$ cat src/rtl/regfile_2r1w.sv
// -----------------------------------------------------------------------------
// regfile_2r1w
//
// Flip-flop register file with two independent registered read ports and one
// write port. Sits between decode and the ALU operand muxes, delivering two
// operands per cycle.
//
// A read issued in the same cycle as a write to the same address returns the
// new write data (write-to-read bypass). When ZERO_REG is set, entry 0 is
// hardwired to zero: writes to it are dropped and reads of it return 0.
//
// Parameters:
//   DWIDTH   data width in bits (>= 1)
//   AWIDTH   address width; depth is 2**AWIDTH entries
//   ZERO_REG 1 = entry 0 reads as zero and ignores writes
//
// Ports:
//   clk            rising-edge clock
//   rst_n          asynchronous active-low reset; clears storage and outputs
//   wen            write enable
//   waddr, wdata   write address / data
//   ren0, raddr0   read enable / address, port 0
//   rdata0         registered read data, port 0 (holds while ren0 = 0)
//   ren1, raddr1   read enable / address, port 1
//   rdata1         registered read data, port 1 (holds while ren1 = 0)
// -----------------------------------------------------------------------------
module regfile_2r1w #(
   parameter int unsigned DWIDTH   = 8,
   parameter int unsigned AWIDTH   = 3,
   parameter bit          ZERO_REG = 1'b0
) (
   input  logic              clk,
   input  logic              rst_n,
   input  logic              wen,
   input  logic [AWIDTH-1:0] waddr,
   input  logic [DWIDTH-1:0] wdata,
   input  logic              ren0,
   input  logic [AWIDTH-1:0] raddr0,
   output logic [DWIDTH-1:0] rdata0,
   input  logic              ren1,
   input  logic [AWIDTH-1:0] raddr1,
   output logic [DWIDTH-1:0] rdata1
);

   localparam int DEPTH = 32'sd1 <<< AWIDTH;

   // Storage and registered read data
   logic [DWIDTH-1:0] mem_q [DEPTH];
   logic [DWIDTH-1:0] mem_d [DEPTH];
   logic [DWIDTH-1:0] rdata0_q;
   logic [DWIDTH-1:0] rdata0_d;
   logic [DWIDTH-1:0] rdata1_q;
   logic [DWIDTH-1:0] rdata1_d;

   // Combinational helpers
   logic              wr_en_eff;
   logic [DWIDTH-1:0] rsel0;
   logic [DWIDTH-1:0] rsel1;

   // Read-value selection shared by both ports so that two ports reading the
   // same address always see the identical value, bypass included.
   // Priority: hardwired zero, then same-cycle write data, then stored entry.
   function automatic logic [DWIDTH-1:0] read_select(
      input logic [AWIDTH-1:0] ra,
      input logic [DWIDTH-1:0] stored,
      input logic              w_en,
      input logic [AWIDTH-1:0] w_addr,
      input logic [DWIDTH-1:0] w_data
   );
      logic [DWIDTH-1:0] val;
      if (ZERO_REG && (ra == {AWIDTH{1'b0}})) begin
         val = {DWIDTH{1'b0}};
      end else if (w_en && (w_addr == ra)) begin
         val = w_data;
      end else begin
         val = stored;
      end
      return val;
   endfunction

   // Effective write enable: a write to the hardwired zero entry is dropped
   always_comb begin
      wr_en_eff = 1'b0;
      if (wen) begin
         if (ZERO_REG && (waddr == {AWIDTH{1'b0}})) begin
            wr_en_eff = 1'b0;
         end else begin
            wr_en_eff = 1'b1;
         end
      end else begin
         wr_en_eff = 1'b0;
      end
   end

   // Next-state of the storage array: only the addressed entry takes wdata
   always_comb begin
      for (int i = 0; i < DEPTH; i++) begin
         if (wr_en_eff && (waddr == AWIDTH'(i))) begin
            mem_d[i] = wdata;
         end else begin
            mem_d[i] = mem_q[i];
         end
      end
   end

   // Read selection for both ports from the pre-edge storage contents
   always_comb begin
      rsel0 = read_select(raddr0, mem_q[raddr0], wen, waddr, wdata);
      rsel1 = read_select(raddr1, mem_q[raddr1], wen, waddr, wdata);
   end

   // Read data next-state: load on enable, otherwise hold
   always_comb begin
      rdata0_d = rdata0_q;
      rdata1_d = rdata1_q;
      if (ren0) begin
         rdata0_d = rsel0;
      end else begin
         rdata0_d = rdata0_q;
      end
      if (ren1) begin
         rdata1_d = rsel1;
      end else begin
         rdata1_d = rdata1_q;
      end
   end

   // State registers; reset clears storage and outputs without a clock edge
   always_ff @(posedge clk or negedge rst_n) begin
      if (!rst_n) begin
         for (int i = 0; i < DEPTH; i++) begin
            mem_q[i] <= {DWIDTH{1'b0}};
         end
         rdata0_q <= {DWIDTH{1'b0}};
         rdata1_q <= {DWIDTH{1'b0}};
      end else begin
         for (int i = 0; i < DEPTH; i++) begin
            mem_q[i] <= mem_d[i];
         end
         rdata0_q <= rdata0_d;
         rdata1_q <= rdata1_d;
      end
   end

   assign rdata0 = rdata0_q;
   assign rdata1 = rdata1_q;

endmodule

$ cat config.mk
export PLATFORM = ihp-sg13g2
export DESIGN_NAME = regfile_2r1w
export DESIGN_NICKNAME = d
export VERILOG_FILES = /design/src/rtl/regfile_2r1w.sv
export SDC_FILE = /design/constraint.sdc
export NUM_CORES = 1
export LEC_CHECK = 0
export ABC_AREA = 0
export CORE_ASPECT_RATIO = 0.6
export CORE_MARGIN = 35
export CORE_UTILIZATION = 55
export DETAILED_ROUTE_END_ITERATION = 12
export DONT_BUFFER_PORTS = 1
export PLACE_DENSITY = 0.73
export SLEW_MARGIN = 20
export SYNTH_ARGS = -nofsm -noshare
export SYNTH_HDL_FRONTEND = slang
export SYNTH_SLANG_ARGS = --single-unit
$ cat constraint.sdc
create_clock -name clk -period 2 [get_ports clk]
set_clock_uncertainty 0.2 [all_clocks]
set_input_delay 0 -clock clk [delete_from_list [all_inputs] [get_ports clk]]
set_output_delay 0 -clock clk [all_outputs]
set_load 0.005 [all_outputs]
-- Word level (Yosys, flattened, before mapping)
Cells that the tools add are included.
- output and inout port bits: 16
- input port bits: 22
- word-level logic and storage cells: 43
- bits in registers: 80
- bitwise logic cells: 2
- reduce and logical (&&, ||, !) cells: 11
- equal/unequal tests: 9
- order comparisons: 2
- multiplexer cells: 9
- operator list (cell ; count):
    $bmux W8 S3 ; 2
    $mux W8 ; 6
    $eq A3 B3 Y1 const B ; 4
    $logic_and A1 B1 Y1 ; 10
    $ge A4 B4 Y1 const B ; 2
    $not A3 Y4 ; 2
    $eq A3 B2 Y1 const B ; 2
    $eq A3 B3 Y1 ; 2
    $eq A3 B1 Y1 const B ; 1
    $logic_not A3 Y1 ; 1
    $mux W1 ; 1

-- Longest topological paths before layout
Gate-level depths: netlist (run 1).
- depth in word-level cells: 5
- depth in mapped cells: 7
- mapped depth without buffers: 4

-- Least setup slack after synthesis (run 1)
Ideal clock, no wire load.
- path kind: register -> register
- start point: reg mem_q[46] (netlist bit)
- end point: reg rdata0_q[6], in the netlist rdata0[6]
- path slack: 1.072 ns
- clock period less this slack: 0.928 ns
- buffers on the path: 0
- library setup time: 0.138 ns
- arrival time: 0.590 ns
- required time: 1.662 ns
- cell stages (with the launch flop): 5
- cells stage by stage: dfrbpq_1 > mux4_1 > nor2b_1 > a21oi_1 > a221oi_1
- cells in the longest elaborated chain, start to end: 4
- RTL lines (what ; line ; source):
    from (decl) ; 48 ; logic [DWIDTH-1:0] mem_q [DEPTH];
    from (signal, indexed assignment) ; 132 ; mem_q[i] <= {DWIDTH{1'b0}};
    from (signal, indexed assignment) ; 138 ; mem_q[i] <= mem_d[i];
    $bmux W8 S3 ; 108 ; rsel0 = read_select(raddr0, mem_q[raddr0], wen, waddr, wdata);
    $mux W8 (not written as such) (2 in a row) ; 108 ;
    $mux W8 ; 73 ; end else if (w_en && (w_addr == ra)) begin
    to (signal assigned) ; 134 ; rdata0_q <= {DWIDTH{1'b0}};
    to (signal assigned) ; 140 ; rdata0_q <= rdata0_d;
    to (decl) ; 50 ; logic [DWIDTH-1:0] rdata0_q;
No other way between the ends. The select of a mux whose other input is x is not followed.
A chain may end at the register's enable or synchronous reset.

-- Worst setup path after layout (run 1)
- start point: in raddr1[0]
- end point: reg rdata1_q[2], in the netlist rdata1[2]
- cells in the longest elaborated chain, start to end: 5
- elaborated cells between the ends (all ways): 7
- those cells by class: 1 x eq/ne; 4 x mux; 1 x bitwise; 1 x reduce/logical
- RTL lines (what ; line ; source):
    from (decl) ; 41 ; input logic [AWIDTH-1:0] raddr1,
    $not A3 Y4 (not written as such) ; 109 ; rsel1 = read_select(raddr1, mem_q[raddr1], wen, waddr, wdata);
    $bmux W8 S3 ; 109 ;
    $mux W8 (not written as such) (2 in a row) ; 109 ;
    $mux W8 * ; 73 ;
    to (signal assigned) ; 135 ; rdata1_q <= {DWIDTH{1'b0}};
    to (signal assigned) ; 141 ; rdata1_q <= rdata1_d;
    to (decl) ; 52 ; logic [DWIDTH-1:0] rdata1_q;
Every way passes the cells marked *; elsewhere a longest branch is shown, timed or not. The select of a mux whose other input is x is not followed.

==> summary.txt, run 1 <==
Run status
  • Status: finished, violations left
  • Failing checks: max-fanout violations

Timing
  • Final number of setup-violating endpoints: 0
  • Max-slew violation count: 0
  • RSZ-0062 raised after global routing: false
  • Worst slew margin: 67.8%
  • Fin. Hold Viols: 0
  • Pins over their fanout limit: 2
  • Period utilization: 97.6%
  • Worst-Margin Slew: just over 0.8 ns
  • Setup TNS: 0 ns
  • Fmax: 512 MHz
  • Hold slack final: 0.00327 ns
  • Final period demand of the worst path: 1.95 ns

Synthesis
  • Sequential area share after synthesis: between 50% and 60%
  • Primary FF master, synth: dfrbpq_1
  • Synth warnings: 1
  • Syn Area/Cell: 22.8 µm²
  • Synthesized flop and latch total: 80
  • Netlist cell types: 22
  • Post-synth net total: 360
  • Post-Syn Area: between 7000 and 8000 µm²
  • Cells after Synth: 338

Layout
  • P&R area growth vs syn: 14.9%
  • Design area: 8850 µm²
  • # diodes: 0
  • Nets: 400
  • Fraction of layout cells with a size suffix above 1: 5.85%

Die
  • Chip width: 223 µm
  • Die area: 36000 µm²
  • # Taps: 0
  • Initial Util: between 50% and 60%
  • IO Count: 38
  • Die H: 162 µm
  • Num rows: 23
  • Core ar.: 13300 µm²

Global route
  • Initial antenna violation count: 0
  • Largest net degree at the start of global routing: 81
  • First-pass GRT wire length: 24300 µm
  • Vias in the first global route: 3011
  • Grt total ovfl: 0
  • Global-route usage over all layers: roughly 6.2%

Power and ir drop
  • Worst IR Drop VDD: around 0.0052 V
  • Sequential share of power: between 50% and 60%
  • Int Power: 4190 µW
  • Power density cells: 576 nW/µm²
  • Clock Power Share: 33.6%
  • Sw frac: 17.9%
  • Pleak: 0.362 µW
  • Logic gate share of total power: 12.4%
  • P_sw: between 900 and 1000 µW

CTS
  • Clock tree from TritonCTS: built
  • Post-CTS Setup Bufs: 0
  • Num CTS Buffers: 17
  • Reg clk slew, reported paths: roughly 0.03 ns
  • H-tree level count: 4
  • Clk sink count: 80
  • Root Driver: buf_8
  • Skew-Pair Late Insertion Delay: 0.29 ns
  • Clock buffer depth: 2

Placement
  • HPWL after DPL: 10400 µm
  • Placed Area: approximately 7300 µm²
  • IO buf count: 0
  • GP Congestion: about 0.5

Worst setup path
  • Crit end category: register
  • Worst Path Max Fanout: 8
  • WS Path Type: input pin to register
  • Worst EP required: 1.95 ns
  • Data arrival time of the critical path: approximately 1.9 ns
  • CP startpoint kind: input pin

Worst hold path
  • Worst hold path type: input pin to register

Detailed routing
  • DRT Pass-1 Iters: 4
  • DRC: 0
  • Routed via count: about 2.9k
  • Via/cell ratio: 7.72
  • Drt wl/cell: 44.8 µm
  • Routed WL: 16800 µm
  • Number of routed nets with antenna violations: 0
  • Initial DRC count: 139

Job
  • Max-Cap Viols: 0
==> final timing paths <==
path	from	to	slack, ns	cells after the start
min reg2reg	mem_q[51]$_DFFE_PN0P_	mem_q[51]$_DFFE_PN0P_	0.10	2
min	raddr0[2]	rdata0[6]$_DFFE_PN0P_	0.003	3
max reg2reg	mem_q[27]$_DFFE_PN0P_	rdata1[3]$_DFFE_PN0P_	0.22	6
max	raddr1[0]	rdata1[2]$_DFFE_PN0P_	0.05	8
min in group asynchronous	rst_n	mem_q[7]$_DFFE_PN0P_	0.22	2
max in group asynchronous	rst_n	mem_q[29]$_DFFE_PN0P_	1.32	2
==> routing by layer <==
| layer | vias up | track usage, % | wire length (µm) |
|---|---|---|---|
| Metal3 | 75 | 11.1 | 8300 |
| Metal4 | 0 | 0 | 628 |
| Metal1 | 1402 | - | - |
| Metal5 | - | 0 | 0 |
| Metal2 | 1427 | 13.9 | 7900 |
==> metrics by stage <==
stage / instances / power (µW) / worst slack (ns) / utilization [%]
after floorplan: 338 / 3140 / 1.07 / -
after global routing: 376 / 5240 / 0.00328 / 66.7
final: 376 / 5100 / 0.0479 / 66.7
after CTS: 364 / 5060 / 0.0224 / 65.7
after detailed placement: 305 / 3210 / 0.660 / 54.9
after global placement: 305 / 3190 / 0.710 / 54.9
==> synth_stat cells (all sizes together), types with 4 or more instances <==
| master | instances | area (µm²) |
|---|---|---|
| nand2 | 25 | 181 |
| a221oi | 11 | 160 |
| a22oi | 5 | 54.2 |
| nor2 | 17 | 123 |
| inv | 9 | 49.0 |
| buf | 38 | 463 |
| nand2b | 5 | 45.4 |
| dfrbpq | 80 | 3920 |
| a21oi | 16 | 145 |
| mux2 | 43 | 780 |
| o21ai | 26 | 236 |
| mux4 | 32 | 1220 |
| and2 | 4 | 36.3 |
| xnor2 | 6 | 87.1 |
| nor2b | 16 | 145 |
==> final cells by class <==
cell class	instances	area, µm²
Inverter	9	49.0
Multi-Input combinational cell	211	3270
Timing Repair Buffer	59	864
Clock buffer	17	749
Sequential cell	80	3920
Fill cell	545	4420
==> cells in the final DEF (no fill, tap or decap), drive strengths merged <==
cell         count
dfrbpq          80
mux2            43
dlygate4sd3     43
buf             33
mux4            32
o21ai           26
nand2           25
nor2            17
nor2b           16
a21oi           16
a221oi          11
inv              9
xnor2            6
nand2b           5
a22oi            5
and2             4
nand4            2
and4             2
or2              1
==> worst max-delay path, cell delays in order <==
cell and delay (ns):
dlygate4sd3_1 0.36, buf_1 0.24, buf_2 0.24, mux4_1 0.12, dlygate4sd3_1 0.37, a21oi_1 0.06, dlygate4sd3_1 0.40, a221oi_1 0.12
==> timing repair <==
item                                    4_1_cts  5_1_grt
hold buffers                                 42        2
endpoints found under the setup margin        0        3
gates resized for setup                       0        2
hold endpoints to repair                    160       80
==> logic make-up (layout without fill, tap and decap cells) <==
family | count (synthesis) | in the layout | share of synthesized area (%)
muxes | 75 | 75 | 26.0
buffers and inverters | 47 | 85 | 6.64
AOI/OAI and AO/OA | 58 | 58 | 7.72
DFF | 80 | 80 | 50.9
xor gates and xnor gates | 6 | 6 | 1.13
and+or+nand+nor | 72 | 72 | 7.68
==> registers in the layout, summed over array words and instances (netlist names) <==
register  cells
mem_q        64
rdata0        8
rdata1        8
==> power by group through the flow <==
stage / clock network (µW) / registers [µW] / logic (µW)
finish: 1710 / 2760 / 630
global route: 1780 / 2790 / 673
CTS: 1710 / 2760 / 591
detailed placement: 0 / 2770 / 442
global placement: 0 / 2770 / 429
floorplan: 0 / 2690 / 447
(Power assumes the default switching activity.)
==> run 2, diff against run 1 <==
RECOVER_POWER = 50   (was default)
==> run 2 against run 1 <==
Against the previous run: the run still ends with max-fanout violations unresolved; sequential power about the same; global-route usage unchanged; critical path depth unchanged; via count decreased by 0.65%; power about the same; flip-flop and latch count unchanged; first-iteration DRC count decreased by 3.6%; design area decreased by 0.41%; hold slack improved by 0.0087 ns; wire length about the same; die area unchanged; setup slack got worse by 0.020 ns.
==> summary.txt, run 2 (same netlist as run 1, synthesis figures left out) <==
Worst setup path
  • FF-to-FF setup slack: 0.21 ns (was 0.22 ns)
  • Crit end category: register (unchanged)
  • Slowest Stage Delay on Critical Path: 0.40 ns (about the same)
  • CP dominant cell by count: dlygate4sd3_1 (unchanged)
  • Slowest CP cell: dlygate4sd3_1 (unchanged)
  • Worst EP required: 1.95 ns (about the same)
  • CP startpoint kind: input pin (unchanged)
  • Worst Path Max Fanout: 8 (unchanged)
  • Crit-path cells: dlygate4sd3_1, buf_1, buf_2, mux4_1, dlygate4sd3_1, a21oi_1, dlygate4sd3_1, a221oi_1 (unchanged)
  • Buffers and inverters on the worst path: 5 (unchanged)
  • WS Path Type: input pin to register (unchanged)
  • Data arrival time of the critical path: 1.92 ns (was 1.90 ns)
  • Cell family with most CP delay: buffers and inverters (unchanged)

Placement
  • HPWL after DPL: 10400 µm (unchanged)
  • IO buf count: 0 (unchanged)
  • GP Congestion: 0.492 (unchanged)

Timing
  • Worst-Margin Slew: 1.13 ns (was 0.807 ns)
  • Setup TNS: 0 ns (unchanged)
  • Fmax: 507 MHz (was 512 MHz)
  • RSZ-0062 raised after global routing: false (unchanged)
  • Final period demand of the worst path: 1.97 ns (was 1.95 ns)
  • Final number of setup-violating endpoints: 0 (unchanged)
  • Max-slew violation count: 0 (unchanged)
  • Hold slack final: 0.0120 ns (was 0.00327 ns)
  • Worst slew margin: 55.1% (was 67.8%)
  • Fin. Hold Viols: 0 (unchanged)
  • Pins over their fanout limit: 2 (unchanged)
  • Period utilization: 98.6% (was 97.6%)

Layout
  • # diodes: 0 (unchanged)
  • FILL cells: 549 (was 545)
  • Largest Register: mem_q (unchanged)
  • Fraction of layout cells with a size suffix above 1: 5.85% (unchanged)
  • Commonest non-fill, non-tap cells in the layout: dfrbpq_1 (80), mux2_1 (43), dlygate4sd3_1 (43) (unchanged)
  • Footprint of the multi-input gates: 3270 µm² (unchanged)
  • Max reg flops: 64 (unchanged)
  • Nets: 400 (unchanged)
  • Sequential Area: 3920 µm² (unchanged)
  • Most common cell after layout, fill and taps aside: dfrbpq_1 (unchanged)
  • P&R area growth vs syn: 14.5% (was 14.9%)

Die
  • Initial Util: 58.1% (unchanged)
  • Num rows: 23 (unchanged)
  • Chip width: 223 µm (unchanged)
  • Core ar.: 13300 µm² (unchanged)
  • Die area: 36000 µm² (unchanged)
  • Die H: 162 µm (unchanged)
  • IO Count: 38 (unchanged)
  • # Taps: 0 (unchanged)

Global route
  • First-pass GRT wire length: 24300 µm (unchanged)
  • Vias in the first global route: 3011 (unchanged)
  • Global-route usage over all layers: 6.19% (unchanged)
  • Largest net degree at the start of global routing: 81 (unchanged)
  • Grt total ovfl: 0 (unchanged)
  • Initial antenna violation count: 0 (unchanged)

Detailed routing
  • Via/cell ratio: 7.67 (was 7.72)
  • Routed via count: 2885 (was 2904)
  • Number of routed nets with antenna violations: 0 (unchanged)
  • Routed WL: 16800 µm (about the same)
  • Drt wl/cell: 44.8 µm (about the same)
  • Initial DRC count: 134 (was 139)
  • DRC: 0 (unchanged)
  • DRT Pass-1 Iters: 4 (unchanged)

Job
  • Max-Cap Viols: 0 (unchanged)

Power and ir drop
  • Power density cells: 578 nW/µm² (was 576 nW/µm²)
  • Pleak: 0.363 µW (was 0.362 µW)
  • Worst IR Drop VDD: 0.00519 V (was 0.00522 V)

Run status
  • Failing checks: max-fanout violations (unchanged)
  • Status: finished, violations left (unchanged)

CTS
  • Reg clk slew, reported paths: 0.03 ns (about the same)
  • Clk sink count: 80 (unchanged)
  • Root Driver: buf_8 (unchanged)
  • Clock buffer depth: 2 (unchanged)
  • Skew-Pair Late Insertion Delay: 0.29 ns (about the same)
  • Num CTS Buffers: 17 (unchanged)
  • Clock tree from TritonCTS: built (unchanged)
  • Post-CTS Setup Bufs: 0 (unchanged)
  • H-tree level count: 4 (unchanged)

Worst hold path
  • Worst hold path type: input pin to register (unchanged)
## run 2: cell count changes in the layout (fill, tap and decap cells not counted)
cell and delta:
buf_16 -1, buf_2 +1
## run 2: final timing paths
kind | startpoint | endpoint | depth (start not counted)
max in group asynchronous | rst_n | rdata1[6]$_DFFE_PN0P_ | 2
worst max register to register | mem_q[27]$_DFFE_PN0P_ | rdata1[3]$_DFFE_PN0P_ | 6
worst min-delay path | raddr0[2] | rdata0[4]$_DFFE_PN0P_ | 4
min in group asynchronous | rst_n | mem_q[7]$_DFFE_PN0P_ | 2
worst max-delay path | raddr1[0] | rdata1[2]$_DFFE_PN0P_ | 8
worst min register to register | mem_q[51]$_DFFE_PN0P_ | mem_q[51]$_DFFE_PN0P_ | 2
## run 2: final cells by class
| type | instances | share of cell area (%) |
|---|---|---|
| clock buffer | 17 | 8.50 |
| inverter | 9 | 0.556 |
| multi-input combinational | 211 | 37.1 |
| sequential | 80 | 44.4 |
| timing repair buffer | 59 | 9.38 |
## run 2: report_power, final
group | internal (µW) | total (µW) | switching, µW
clock network | 1200 | 1710 | 515
registers | 2580 | 2760 | 183
logic | 414 | 627 | 212
total | 4190 | 5100 | 910
## run 2: what timing repair did
action | 4_1_cts | 5_1_grt
hold endpoints to repair | 160 | 80
setup endpoints to repair | 0 | 3
hold buffers | 42 | 2
gates resized for setup | 0 | 2
## run 2: worst reg2reg max path, delay by kind of cell (launching register included)
family                 cells  stage delay (ns)
buffers and inverters      2             0.81
muxes                      1             0.17
DFF                        1             0.21
AOI/OAI and AO/OA          2             0.18
and+or+nand+nor            1             0.10
## run 2: per-stage QoR
| step | util (%) | cells | power (µW) | setup WS, ns | cell area, µm² |
|---|---|---|---|---|---|
| 2_1_floorplan | - | 338 | 3140 | 1.07 | 7700 |
| 6_report | 66.4 | 376 | 5100 | 0.0282 | 8820 |
| 3_3_place_gp | 54.9 | 305 | 3190 | 0.710 | 7280 |
| 5_1_grt | 66.4 | 376 | 5240 | 0.00328 | 8820 |
| 3_5_place_dp | 54.9 | 305 | 3210 | 0.660 | 7280 |
| 4_1_cts | 65.7 | 364 | 5060 | 0.0224 | 8720 |
## run 2: per-layer routing
layer	global-route usage, %	wire length, µm	vias to the layer above
Metal1	-	-	1402
Metal2	13.9	8080	1421
Metal3	11.1	8310	62
Metal4	0	458	0
Metal5	0	0	-
==> run 3, diff against run 2 <==
CORE_ASPECT_RATIO = 1.2   (was 0.6)
==> run 3 against run 2 <==
Against the previous run: the run still ends with max-fanout violations unresolved; non-clock buffer count decreased by 5; first-iteration DRC count increased by 42%; power decreased by 15%.
==> summary.txt, run 3 (same netlist as run 1, synthesis figures left out) <==
Timing
  • Final number of setup-violating endpoints: 0 (unchanged)
  • Pins over their fanout limit: 2 (unchanged)
  • RSZ-0062 raised after global routing: false (unchanged)
  • Fin. Hold Viols: 0 (unchanged)
  • Setup WS post-layout: 0.107 ns (was 0.0282 ns)
  • Fmax: 528 MHz (was 507 MHz)
  • Worst slew margin: 56.6% (was 55.1%)
  • Period utilization: 94.6% (was 98.6%)
  • Worst-Margin Slew: 1.09 ns (was 1.13 ns)
  • Final period demand of the worst path: 1.89 ns (was 1.97 ns)
  • Max-slew violation count: 0 (unchanged)
  • Hold slack final: 0.0497 ns (was 0.0120 ns)
  • Setup TNS: 0 ns (unchanged)

Global route
  • Grt total ovfl: 0 (unchanged)
  • Metal3 GRT Util: 9.08% (was 11.1%)
  • Largest net degree at the start of global routing: 81 (unchanged)
  • Global-route usage over all layers: 5.87% (was 6.19%)
  • Vias in the first global route: 2925 (was 3011)
  • Metal2 Use GR: 14.8% (was 13.9%)
  • Metal4 Use GR: 0.224% (was 0%)
  • Most used routing layer: Metal2 (unchanged)
  • Initial antenna violation count: 1 (was 0)
  • First-pass GRT wire length: 22800 µm (was 24300 µm)

Job
  • Max-Cap Viols: 0 (unchanged)

Worst hold path
  • Worst hold path type: input pin to register (unchanged)

Layout
  • Largest Register: mem_q (unchanged)
  • Most common cell after layout, fill and taps aside: dfrbpq_1 (unchanged)
  • Fraction of layout cells with a size suffix above 1: 5.66% (was 5.85%)
  • Nets: 395 (was 400)
  • FILL cells: 613 (was 549)
  • P&R area growth vs syn: 8.60% (was 14.5%)
  • Commonest non-fill, non-tap cells in the layout: dfrbpq_1 (80), mux2_1 (43), dlygate4sd3_1 (36) (was dfrbpq_1 (80), mux2_1 (43), dlygate4sd3_1 (43))
  • # diodes: 0 (unchanged)
  • Max reg flops: 64 (unchanged)

CTS
  • H-tree level count: 4 (unchanged)
  • Clock tree from TritonCTS: built (unchanged)
  • Clk sink count: 80 (unchanged)
  • Skew-Pair Late Insertion Delay: 0.33 ns (was 0.29 ns)
  • Post-CTS Setup Bufs: 0 (unchanged)
  • Num CTS Buffers: 17 (unchanged)
  • Root Driver: buf_4 (was buf_8)
  • Reg clk slew, reported paths: 0.03 ns (about the same)
  • Clock buffer depth: 2 (unchanged)

Worst setup path
  • Crit-path cells: dlygate4sd3_1, buf_1, buf_2, xnor2_1, nand4_1, and2_1, a221oi_1, dlygate4sd3_1 (was dlygate4sd3_1, buf_1, buf_2, mux4_1, dlygate4sd3_1, a21oi_1, dlygate4sd3_1, a221oi_1)
  • Slowest CP cell: dlygate4sd3_1 (unchanged)
  • Data arrival time of the critical path: 1.90 ns (was 1.92 ns)
  • Worst EP required: 2.01 ns (was 1.95 ns)
  • WS Path Type: input pin to register (unchanged)
  • CP startpoint kind: input pin (unchanged)
  • Worst Path Max Fanout: 8 (unchanged)
  • CP dominant cell by count: dlygate4sd3_1 (unchanged)
  • Slowest Stage Delay on Critical Path: 0.41 ns (was 0.40 ns)
  • Crit end category: register (unchanged)

Detailed routing
  • DRT Pass-1 Iters: 4 (unchanged)
  • Routed via count: 2921 (was 2885)
  • Number of routed nets with antenna violations: 0 (unchanged)
  • DRC: 0 (unchanged)
  • Via/cell ratio: 7.87 (was 7.67)
  • Drt wl/cell: 42.0 µm (was 44.8 µm)
  • Initial DRC count: 190 (was 134)
  • Routed WL: 15600 µm (was 16800 µm)

Die
  • IO Count: 38 (unchanged)
  • Initial Util: 57.2% (was 58.1%)
  • Die area: 35500 µm² (was 36000 µm²)
  • # Taps: 0 (unchanged)
  • Num rows: 33 (was 23)
  • Chip width: 178 µm (was 223 µm)
  • Die H: 200 µm (was 162 µm)
  • Core ar.: 13500 µm² (was 13300 µm²)

Power and ir drop
  • Sw frac: 18.1% (was 17.8%)
  • Worst IR Drop VDD: 0.00597 V (was 0.00519 V)
  • Power density cells: 520 nW/µm² (was 578 nW/µm²)
  • P_sw: 787 µW (was 910 µW)
  • Int Power: 3570 µW (was 4190 µW)
  • Sequential share of power: 63.2% (was 54.2%)
  • Logic gate share of total power: 13.7% (was 12.3%)
  • Clock Power Share: 23.1% (was 33.6%)
  • Pleak: 0.385 µW (was 0.363 µW)

Run status
  • Failing checks: max-fanout violations (unchanged)
  • Status: finished, violations left (unchanged)

Placement
  • Dpl ws: 0.816 ns (was 0.660 ns)
  • IO buf count: 0 (unchanged)
  • HPWL after DPL: 9930 µm (was 10400 µm)
  • GP Congestion: 0.500 (was 0.492)
## run 3: cell types whose count changed in the layout (fill, tap and decap cells not counted)
| cell | previous run | this run |
|---|---|---|
| buf_16 | 16 | 0 |
| buf_8 | 1 | 16 |
| dlygate4sd3_1 | 43 | 36 |
| buf_1 | 11 | 15 |
| buf_2 | 5 | 2 |
| buf_4 | 0 | 2 |
| nor2_1 | 17 | 16 |
| nor2_2 | 0 | 1 |
## run 3: what timing repair did
item | CTS | global route
hold buffers | 34 | 3
endpoints found under the setup margin | 0 | 2
resized for setup | 0 | 4
hold endpoints to repair | 160 | 81
## run 3: final timing paths
kind / startpoint / end / slack (ns) / cells past startpoint
worst max register to register: mem_q[24]$_DFFE_PN0P_ / rdata1[0]$_DFFE_PN0P_ / 0.25 / 6
worst min register to register: mem_q[4]$_DFFE_PN0P_ / mem_q[4]$_DFFE_PN0P_ / 0.10 / 2
worst max-delay path: raddr0[0] / rdata0[6]$_DFFE_PN0P_ / 0.11 / 8
min in group asynchronous: rst_n / mem_q[61]$_DFFE_PN0P_ / 0.97 / 2
max in group asynchronous: rst_n / mem_q[34]$_DFFE_PN0P_ / 0.58 / 2
worst min-delay path: waddr[1] / mem_q[17]$_DFFE_PN0P_ / 0.05 / 4
## run 3: power by group through the flow
stage	Combinational (µW)	Sequential [µW]	Clock, µW
2_1_floorplan	447	2690	0
3_3_place_gp	423	2760	0
3_5_place_dp	437	2770	0
4_1_cts	561	2750	1010
5_1_grt	642	2780	1070
6_report	598	2750	1000
## run 3: area by class of cell
class | instances | area [µm²] | area share, %
clock buffers | 17 | 392 | 4.68
inverters | 9 | 49.0 | 0.586
multi-input cells | 211 | 3280 | 39.2
flip-flops and latches | 80 | 3920 | 46.8
repair buffers | 54 | 729 | 8.72
## run 3: metal layers
layer | share of wire, % | routed length (µm) | up-vias
Metal5 | 0.30 | 47 | -
Metal3 | 43 | 6660 | 89
Metal1 | - | - | 1395
Metal2 | 53 | 8200 | 1435
Metal4 | 4.4 | 679 | 2
## run 3: critical path: cells and delay by family
family | cells | cell delay (ns)
buf+inv | 4 | 1.21
simple gates | 2 | 0.40
xor+xnor | 1 | 0.12
compound gates | 1 | 0.16
## run 3: through the flow
| stage | instances | instance area (µm²) | total power, µW | util [%] |
|---|---|---|---|---|
| 3_5_place_dp | 305 | 7280 | 3210 | 54.0 |
| 4_1_cts | 356 | 8220 | 4330 | 61.1 |
| 5_1_grt | 371 | 8370 | 4490 | 62.1 |
| 3_3_place_gp | 305 | 7280 | 3190 | 54.0 |
| 6_report | 371 | 8370 | 4350 | 62.1 |
| 2_1_floorplan | 338 | 7700 | 3140 | - |
